**config.mk**
```make
export PLATFORM = ihp-sg13g2
export DESIGN_NAME = seg7_scan_ctrl
export DESIGN_NICKNAME = d
export VERILOG_FILES = /design/src/rtl/seg7_scan_ctrl.sv
export SDC_FILE = /design/constraint.sdc
export NUM_CORES = 1
export LEC_CHECK = 0
export ABC_AREA = 1
export BUFFER_PORTS_ARGS = -buffer_cell sg13g2_buf_4
export CAP_MARGIN = 20
export CORE_MARGIN = 20
export CORE_UTILIZATION = 30
export DETAILED_ROUTE_END_ITERATION = 8
export GPL_TIMING_DRIVEN = 0
export PLACE_DENSITY = 0.48
export SLEW_MARGIN = 10
export SYNTH_ARGS = -nofsm -noshare
export SYNTH_HDL_FRONTEND = slang
export SYNTH_SLANG_ARGS = --single-unit
```
**constraint.sdc**
```tcl
create_clock -name clk -period 1.69 [get_ports clk]
set_input_delay 0.338 -clock clk [delete_from_list [all_inputs] [get_ports clk]]
set_output_delay 0.338 -clock clk [all_outputs]
set_load 0.01 [all_outputs]
```
**src/rtl/seg7_scan_ctrl.sv**
```systemverilog
// Round-robin scan of NDIG common-anode 7-segment digits with blanking gaps and frame-atomic updates.
// Latency: pins lag the scan FSM by 1 clk; a load is shown from the next frame boundary.
// Backpressure: none; load is a strobe, and a second load before commit overwrites the shadow.
module seg7_scan_ctrl #(
  parameter int NDIG      = 4,
  parameter int CLK_DIV   = 50000,
  parameter int BLANK_CYC = 16
) (
  input  logic              clk,
  input  logic              rst_n,
  input  logic              load,
  input  logic [4*NDIG-1:0] load_data,
  input  logic [NDIG-1:0]   dp_in,
  input  logic [NDIG-1:0]   blank_mask,
  output logic [6:0]        seg,
  output logic              dp,
  output logic [NDIG-1:0]   an,
  output logic              pending,
  output logic              frame_done
);

  localparam int CW = $clog2(CLK_DIV);
  localparam int IW = $clog2(NDIG);
  localparam logic [CW-1:0] BLANK_END = CW'(BLANK_CYC - 1);
  localparam logic [CW-1:0] SLOT_END  = CW'(CLK_DIV - 1);
  localparam logic [IW-1:0] LAST_DIG  = IW'(NDIG - 1);

  typedef enum logic {S_BLANK, S_DRIVE} state_t;

  state_t            state, state_nxt;
  logic [CW-1:0]     cnt, cnt_nxt;
  logic [IW-1:0]     idx, idx_nxt;
  logic              boundary;
  logic              fd_nxt;

  logic [4*NDIG-1:0] disp_dat, shadow_dat;
  logic [NDIG-1:0]   disp_dp, shadow_dp;

  logic [3:0]        cur_nib;
  logic              cur_dp;
  logic              cur_mask;
  logic [NDIG-1:0]   an_nxt;
  logic [6:0]        seg_nxt;
  logic              dp_nxt;

  function automatic logic [6:0] decode(input logic [3:0] h);
    logic [6:0] s;
    case (h)
      4'h0: s = 7'b0000001;
      4'h1: s = 7'b1001111;
      4'h2: s = 7'b0010010;
      4'h3: s = 7'b0000110;
      4'h4: s = 7'b1001100;
      4'h5: s = 7'b0100100;
      4'h6: s = 7'b0100000;
      4'h7: s = 7'b0001111;
      4'h8: s = 7'b0000000;
      4'h9: s = 7'b0000100;
      4'hA: s = 7'b0001000;
      4'hB: s = 7'b1100000;
      4'hC: s = 7'b0110001;
      4'hD: s = 7'b1000010;
      4'hE: s = 7'b0110000;
      default: s = 7'b0111000;
    endcase
    return s;
  endfunction

  always_comb begin
    state_nxt = state;
    cnt_nxt   = cnt + CW'(1);
    idx_nxt   = idx;
    boundary  = 1'b0;
    case (state)
      S_BLANK: begin
        if (cnt == BLANK_END) state_nxt = S_DRIVE;
      end
      default: begin
        if (cnt == SLOT_END) begin
          cnt_nxt   = '0;
          state_nxt = S_BLANK;
          if (idx == LAST_DIG) begin
            idx_nxt  = '0;
            boundary = 1'b1;
          end else begin
            idx_nxt = idx + IW'(1);
          end
        end
      end
    endcase
    // Registered so the pulse covers the cycle whose closing edge commits the frame
    fd_nxt = (state_nxt == S_DRIVE) && (cnt_nxt == SLOT_END) && (idx_nxt == LAST_DIG);
  end

  always_comb begin
    cur_nib  = 4'h0;
    cur_dp   = 1'b0;
    cur_mask = 1'b0;
    an_nxt   = '1;
    for (int k = 0; k < NDIG; k++) begin
      if (idx == IW'(k)) begin
        cur_nib  = disp_dat[4*k +: 4];
        cur_dp   = disp_dp[k];
        cur_mask = blank_mask[k];
      end
    end
    seg_nxt = 7'h7F;
    dp_nxt  = 1'b1;
    if (state == S_DRIVE) begin
      seg_nxt = decode(cur_nib);
      dp_nxt  = ~cur_dp;
      for (int k = 0; k < NDIG; k++) begin
        if (idx == IW'(k) && !cur_mask) an_nxt[k] = 1'b0;
      end
    end
  end

  always_ff @(posedge clk) begin
    if (!rst_n) begin
      state      <= S_BLANK;
      cnt        <= '0;
      idx        <= '0;
      an         <= '1;
      seg        <= 7'h7F;
      dp         <= 1'b1;
      frame_done <= 1'b0;
    end else begin
      state      <= state_nxt;
      cnt        <= cnt_nxt;
      idx        <= idx_nxt;
      an         <= an_nxt;
      seg        <= seg_nxt;
      dp         <= dp_nxt;
      frame_done <= fd_nxt;
    end
  end

  // A load landing on the boundary bypasses the shadow so it is not held a whole extra frame
  always_ff @(posedge clk) begin
    if (!rst_n) begin
      disp_dat   <= '0;
      disp_dp    <= '0;
      shadow_dat <= '0;
      shadow_dp  <= '0;
      pending    <= 1'b0;
    end else if (load) begin
      shadow_dat <= load_data;
      shadow_dp  <= dp_in;
      if (boundary) begin
        disp_dat <= load_data;
        disp_dp  <= dp_in;
        pending  <= 1'b0;
      end else begin
        pending <= 1'b1;
      end
    end else if (boundary && pending) begin
      disp_dat <= shadow_dat;
      disp_dp  <= shadow_dp;
      pending  <= 1'b0;
    end
  end

endmodule

```
==> reports/results.ini, run 1 <==
[run_status]
outcome=complete, but fails checks
violations=fanout limit

[flow_run]
maxCapViolCount=0

[place]
pre_cts_ws_ns=-0.06568
place_area_um2=7573
dp_hpwl_mm=9.215
routabilityCongestion=0.4726
numPortBuffers=38

[timing]
maxSlewViolCount=0
rsz0062_at_grt=no
max_slew_margin=0.8570
setup_violations=0
tightest_slew_ns=0.3586
period_needed_ns=1.519
final_hold_viol_count=0
timing.hold.ws_ns=0.2151
drv_fanout=1
finClkSkew_ns=0.01203
period_share=0.8991
max_freq_mhz=658.1
setup_slack_ns=0.1705

[critical_path]
start_kind=flop
crit_end=disp_dat[1]
worstPathCellList=nand2_2 -> inv_1 -> nand3_1 -> nor2_2 -> nand2_2 -> nor2_2 -> nand2b_1 -> buf_1 -> buf_1 -> buf_2 -> o21ai_1 -> a21oi_1
rr_worst_depth=12
arrival_ns=1.69
cp-end-kind=flop
max_stage_delay_ns=0.22
crit_path_start=cnt[0]
rr_endpoint=disp_dat[1]
critPathRequiredTime_ns=1.86
cp_slowest_cell=dfrbpq_1
cp_max_fo=8
critPathKind=reg2reg
r2r_setup_slack_ns=0.17
reg2reg_from=cnt[0]

[global_routing]
grt_max_degree=17
overflow=0
use_metal4=0
grt_use_total=0.04854
grt_pass1_wl_mm=18.70
top_usage_layer=Metal2
grt_antenna_before_repair=0
grt_util_metal2=0.1139
grt_pass1_vias=3139
grt_util_metal3=0.08338

[cells_and_area]
seq_area_um2=3576
final_cell_mix=inv_1 (93), nor2_1 (78), dfrbpq_1 (73), tiehi (73), buf_4 (39)
fin_nets=599
diodes=0
multi_input_area_um2=2226
final_common_cell=inv_1
fill_cells=1312
final_layout_size_suffix_gt1_frac=0.1161
utilization=0.4139
syn_to_final_growth_pct=31.59
final_area_um2=8419

[cts]
root_buffer=buf_8
cts_tree=built
path_clk_slew_ns=0.03
cts_buffer_depth=2
postCtsHoldBufs=0
insertion_delay_ns=0.30
numCtsBuffers=17
htree_levels=4
clock_sinks=73

[detailed_routing]
viasPerCell=4.932
first_pass_iters=4
vias=2846
wl_per_cell_um=20.01
drcViolationCount=0
drt-initial-drc-count=56
postRouteWirelength_mm=11.55
ant_nets=0

[logic_synthesis]
synth_top_area_cell=dfrbpq_1
synth_simple_gate_area_frac=0.2102
postSynthCellCount=424
yosysTopAreaCellShare=0.5590
synth-main-ff-cell=dfrbpq_1
syn_area_um2=6398
synthMuxAreaShare=0
synth_xor_area_frac=0.004538
postSynthAreaPerCell_um2=15.09
synth_warnings=1
synthTopCellsByArea=dfrbpq_1 (56%), nor2_1 (9.1%), inv_1 (7.3%)
ys_seq_area_frac=0.5590
synth_seq_cells=73
synth_comb_area_leader=simple AND/OR/NAND/NOR gates
synth_compound_area_frac=0.1316
ys_types=23

[pwr]
p_leak_uw=0.7805
peakVddDrop_mv=5.923
power_uw=4525
cellPowerDensity_nw_per_um2=537.5

[die]
core-area_um2=20340
initial_core_util=0.3145
die_h_um=186.0
taps=0
std_cell_rows=37
die_x_um=186.0
dieArea_um2=34610
io_pins=41

[worst_hold_path]
whs_path_depth=2
hp-class=in2reg

synthesized netlist by cell type (4+ instances only):
library cell,number
inv_1,86
nor2_1,80
dfrbpq_1,73
a21oi_1,29
o21ai_1,26
nand2_1,25
a21o_1,21
buf_1,18
nand3_1,12
nor3_1,11
nand3b_1,9
a22oi_1,7
nor2b_1,4
per-stage QoR:
stage,std cells,TNS [ns]
after floorplan,496,0
after global placement,534,-0.004054
after detailed placement,548,-0.5810
after CTS,572,0
after global routing,577,0
final,577,0
logic make-up (layout without fill, tap and decap cells):
| kind of cell | count (synthesis) | after routing |
|---|---|---|
| flip-flops | 73 | 73 |
| AND/OR/NAND/NOR | 161 | 161 |
| AO/OA/AOI/OAI | 83 | 83 |
| XOR/XNOR | 2 | 2 |
| other | 1 | 73 |
| buffers and inverters | 104 | 185 |
sequential cells by signal, summed over array words and instances (netlist names):
| name | cells |
|---|---|
| seg | 7 |
| disp_dp | 4 |
| frame_done | 1 |
| shadow_dat | 16 |
| an | 4 |
| dp | 1 |
| idx | 2 |
| cnt | 16 |
| state | 1 |
| pending | 1 |
| disp_dat | 16 |
| shadow_dp | 4 |
how the worst min path moves through the flow:
stage	startpoint	slack, ns	end
CTS	blank_mask[3]	0.20	an[3]
finish	blank_mask[3]	0.22	an[3]
global placement	disp_dp[1]	0.28	disp_dp[1]
detailed placement	disp_dp[0]	0.28	disp_dp[0]
global route	blank_mask[0]	0.19	an[0]
floorplan	disp_dat[14]	0.27	disp_dat[14]
routing by layer:
layer	wire (um)	share of wire
Metal2	5980	0.52
Metal4	69	0.0060
Metal5	0	0
Metal3	5496	0.48
power by group:
group          switching, uW  internal (uW)
registers               7.62           2340
logic                   89.0           68.4
clock network            594           1430
what timing repair did:
action,CTS,global route
pin swaps,0,1
gates resized for setup,2,3
endpoints found under the setup margin,16,19
setup buffers,0,5
hold endpoints to repair,0,0
worst max-delay path: cells and delay by family, from the launching register on:
family	cells	cell delay, ns
and+or+nand+nor	6	0.59
buffers and inverters	4	0.40
AOI/OAI and AO/OA	2	0.19
DFF	1	0.22
cell type report:
type                            instances  area share
Timing Repair Buffer                   57     0.08319
Buffer                                 18     0.01552
Clock buffer                           17     0.08901
Clock inverter                          7    0.004526
Tie cell                               73     0.06293
Sequential cell                        73      0.4248
Inverter                               86     0.05560
Multi-Input combinational cell        246      0.2644
No activity file was read; power rests on OpenSTA's default activity.
==> inputs of run 2 (changes only) <==
- MAX_ROUTING_LAYER: not set -> Metal4
- RECOVER_POWER: not set -> 25
==> reports/results.ini, run 2 (synthesis gave the netlist of run 1 again) <==
[timing]
period_needed_ns=1.504
max_freq_mhz=664.9
setup_violations=0
finClkSkew_ns=0.01172
max_slew_margin=0.8522
maxSlewViolCount=0
rsz0062_at_grt=no
drv_fanout=1
final_hold_viol_count=0
timing.hold.ws_ns=0.2153
period_share=0.8899
tightest_slew_ns=0.3707

[die]
core-area_um2=20340
io_pins=41
initial_core_util=0.3145
taps=0
std_cell_rows=37
die_h_um=186.0
die_x_um=186.0
dieArea_um2=34610

[critical_path]
cp_slowest_cell=dfrbpq_1
start_kind=flop
critPathRequiredTime_ns=1.87
max_stage_delay_ns=0.22
arrival_ns=1.68
cp-end-kind=flop
crit_top_cell=nand3_1
cp_max_fo=4
critPathKind=reg2reg
worstPathCellList=nand2_2 -> nor2_2 -> nand4_1 -> nor3_2 -> nand3_1 -> buf_4 -> nor2_2 -> nand3_1 -> nand2_1 -> nand3_1 -> nor2_1

[detailed_routing]
wl_per_cell_um=19.97
first_pass_iters=4
postRouteWirelength_mm=11.51
drt-initial-drc-count=55
ant_nets=0
vias=2848
viasPerCell=4.944
drcViolationCount=0

[cells_and_area]
final_cell_mix=inv_1 (93), nor2_1 (78), dfrbpq_1 (73), tiehi (73), buf_1 (39)
syn_to_final_growth_pct=30.80
top_regs=cnt (16), disp_dat (16), shadow_dat (16)
fin_nets=598
diodes=0
final_common_cell=inv_1
final_layout_size_suffix_gt1_frac=0.09201

[run_status]
outcome=complete, but fails checks
violations=fanout limit

[cts]
postCtsHoldBufs=0
htree_levels=4
path_clk_slew_ns=0.03
numCtsBuffers=17
root_buffer=buf_8
cts_tree=built
clock_sinks=73
insertion_delay_ns=0.30
cts_buffer_depth=2

[global_routing]
grt_util_metal3=0.08327
grt_use_total=0.06751
grt_pass1_vias=3154
grt_max_degree=17
overflow=0
grt_pass1_wl_mm=18.73
use_metal4=0
grt_util_metal2=0.1147
top_usage_layer=Metal2
grt_antenna_before_repair=0

[place]
routabilityCongestion=0.5817
numPortBuffers=38
dp_hpwl_mm=9.215

[flow_run]
maxCapViolCount=0

[pwr]
power_uw=4524
p_leak_uw=0.7815
cellPowerDensity_nw_per_um2=540.6
peakVddDrop_mv=5.919

[worst_hold_path]
hp-class=in2reg

run 2: final timing paths:
path                 startpoint            to  slack (ns)  cells after the start
setup / recovery         cnt[0]    frame_done        0.19                     11
setup reg to reg         cnt[0]    frame_done        0.19                     11
hold / removal    blank_mask[3]         an[3]        0.22                      2
hold reg to reg    disp_dat[15]  disp_dat[15]        0.29                      2
run 2: final cells by class:
class | count | area, um^2
tie | 73 | 529.8
sequential | 73 | 3576
inverter | 86 | 468.1
clock buffer | 17 | 749.3
multi-input combinational | 246 | 2226
clock inverter | 7 | 38.10
timing repair buffer | 56 | 649.6
fill | 1315 | 11970
buffer | 18 | 130.6
run 2: per-layer routing:
layer	up-vias	wire [um]
Metal5	-	0
Metal2	1209	5963
Metal4	0	59
Metal3	21	5482
Metal1	1618	-
run 2: power by group:
part / switching [uW] / internal (uW)
clock network: 594 / 1430
registers: 7.55 / 2340
logic: 88.6 / 68.1
run 2: timing repair:
action | CTS | global route
endpoints found under the setup margin | 16 | 19
pin swaps | 0 | 1
gates cloned | 0 | 0
setup buffers | 0 | 4
resized for setup | 2 | 3
run 2: stage by stage:
step	instances	util	setup TNS, ns	worst slack [ns]	instance area, um^2
after floorplan	496	-	0	0.3519	6920
after global placement	534	0.3673	-0.004054	-0.004054	7472
after detailed placement	548	0.3723	-0.5810	-0.06568	7573
after CTS	572	0.4114	0	0.05000	8368
after global routing	576	0.4114	0	0.01977	8368
final	576	0.4114	0	0.1860	8368
run 2: worst max-delay path: cells and delay by family, from the launching register on:
family | cells | cell delay, ns
and+or+nand+nor | 10 | 1.07
DFF | 1 | 0.22
buffers and inverters | 1 | 0.11
==> inputs of run 3 (changes only) <==
- CORE_MARGIN: 20 -> not set
==> reports/results.ini, run 3 (synthesis gave the netlist of run 1 again) <==
[critical_path]
start_kind=flop
critPathRequiredTime_ns=1.86
critPathKind=reg2reg
cp-end-kind=flop
rr_worst_depth=12
crit_path_start=cnt[0]
arrival_ns=1.69
rr_endpoint=frame_done
cp_max_fo=4
reg2reg_from=cnt[0]
cp_slowest_cell=dfrbpq_1
max_stage_delay_ns=0.22
worstPathCellList=nand2_2 -> nor2_2 -> nand4_1 -> buf_2 -> nor3_2 -> nand3_1 -> buf_4 -> nor2_2 -> nand3_1 -> nand2_1 -> nand3_1 -> nor2_1
crit_top_cell=nand3_1
r2r_setup_slack_ns=0.17

[pwr]
p_leak_uw=0.8182
cellPowerDensity_nw_per_um2=534.9
peakVddDrop_mv=17.27
power_uw=4517

[place]
routabilityCongestion=0.5937
dp_hpwl_mm=9.000
numPortBuffers=38

[die]
die_x_um=181.0
die_h_um=181.0
dieArea_um2=32770
initial_core_util=0.3062
taps=0
io_pins=41
core-area_um2=20890
std_cell_rows=38

[global_routing]
grt_antenna_before_repair=0
grt_pass1_vias=3033
grt_use_total=0.06887
overflow=0
grt_pass1_wl_mm=18.37
grt_max_degree=17

[cells_and_area]
multi_input_area_um2=2244
fin_nets=601
final_cell_mix=inv_1 (93), nor2_1 (78), dfrbpq_1 (73), tiehi (73), buf_1 (37)
diodes=0
syn_to_final_growth_pct=31.99
top_regs=cnt (16), disp_dat (16), shadow_dat (16)
fill_cells=1317
final_common_cell=inv_1
final_layout_size_suffix_gt1_frac=0.09672
seq_area_um2=3576

[detailed_routing]
first_pass_iters=4
vias=2791
viasPerCell=4.820
wl_per_cell_um=19.34
ant_nets=0
drt-initial-drc-count=102
drcViolationCount=0
postRouteWirelength_mm=11.20

[timing]
period_needed_ns=1.520
final_hold_viol_count=0
max_slew_margin=0.8571
max_freq_mhz=657.9
tightest_slew_ns=0.3582
maxSlewViolCount=0
finClkSkew_ns=0.004068
drv_fanout=1
setup_violations=0
period_share=0.8994
timing.hold.ws_ns=0.2240

[worst_hold_path]
whs_path_depth=2
min-delay-start=blank_mask[2]
hp-class=in2reg
min_to=an[2]

[cts]
cts_tree=built
htree_levels=4
root_buffer=buf_8
path_clk_slew_ns=0.03
cts_buffer_depth=2
clock_sinks=73
insertion_delay_ns=0.29
postCtsHoldBufs=0
numCtsBuffers=17

[flow_run]
maxCapViolCount=0

[run_status]
outcome=complete, but fails checks
violations=fanout limit

## run 3: cell types whose count changed in the layout (fill, tap and decap cells not counted), sizes merged
cell / before / now
buf: 83 / 82
dlygate4sd2: 8 / 12
## run 3: cell type report
class | instances | share of cell area
buffer | 18 | 0.01547
clock buffer | 17 | 0.08874
clock inverter | 7 | 0.004512
inverter | 86 | 0.05544
multi-input combinational | 246 | 0.2658
sequential | 73 | 0.4235
tie | 73 | 0.06274
timing repair buffer | 59 | 0.08380
## run 3: worst max-delay path by stage
stage | end | cells after the start
floorplan | frame_done | 10
global placement | disp_dat[1] | 11
detailed placement | disp_dat[1] | 12
CTS | frame_done | 10
global route | frame_done | 12
finish | frame_done | 12
## run 3: timing repair
action,CTS,global route
setup buffers,0,7
endpoints found under the hold margin,0,0
pin swaps,0,3
cloned,0,0
gates resized for setup,2,4
endpoints found under the setup margin,16,20
## run 3: layer usage
layer	wire length, um	global-route usage
Metal5	0	-
Metal2	5819	0.1173
Metal4	113	0
Metal3	5268	0.08445
## run 3: through the flow
| step | utilization | instances | TNS (ns) | setup slack (ns) | cell area, um^2 |
|---|---|---|---|---|---|
| finish | 0.4042 | 579 | 0 | 0.1699 | 8444 |
| global route | 0.4042 | 579 | -0.004397 | -0.004397 | 8444 |
| CTS | 0.4006 | 572 | 0 | 0.02378 | 8368 |
| detailed placement | 0.3625 | 548 | -0.6736 | -0.06345 | 7573 |
| global placement | 0.3577 | 534 | 0 | 0.01698 | 7472 |
| floorplan | - | 496 | 0 | 0.3519 | 6920 |
## run 3: worst max-delay path: cells and delay by family, from the launching register on
family / cells / cell delay (ns)
buffers and inverters: 2 / 0.23
flip-flops: 1 / 0.22
AND/OR/NAND/NOR: 10 / 0.95
## run 3: power breakdown
part,switching (uW),internal [uW]
Combinational,88.5,68.4
Clock,586,1430
Sequential,7.73,2340
Total,682,3830
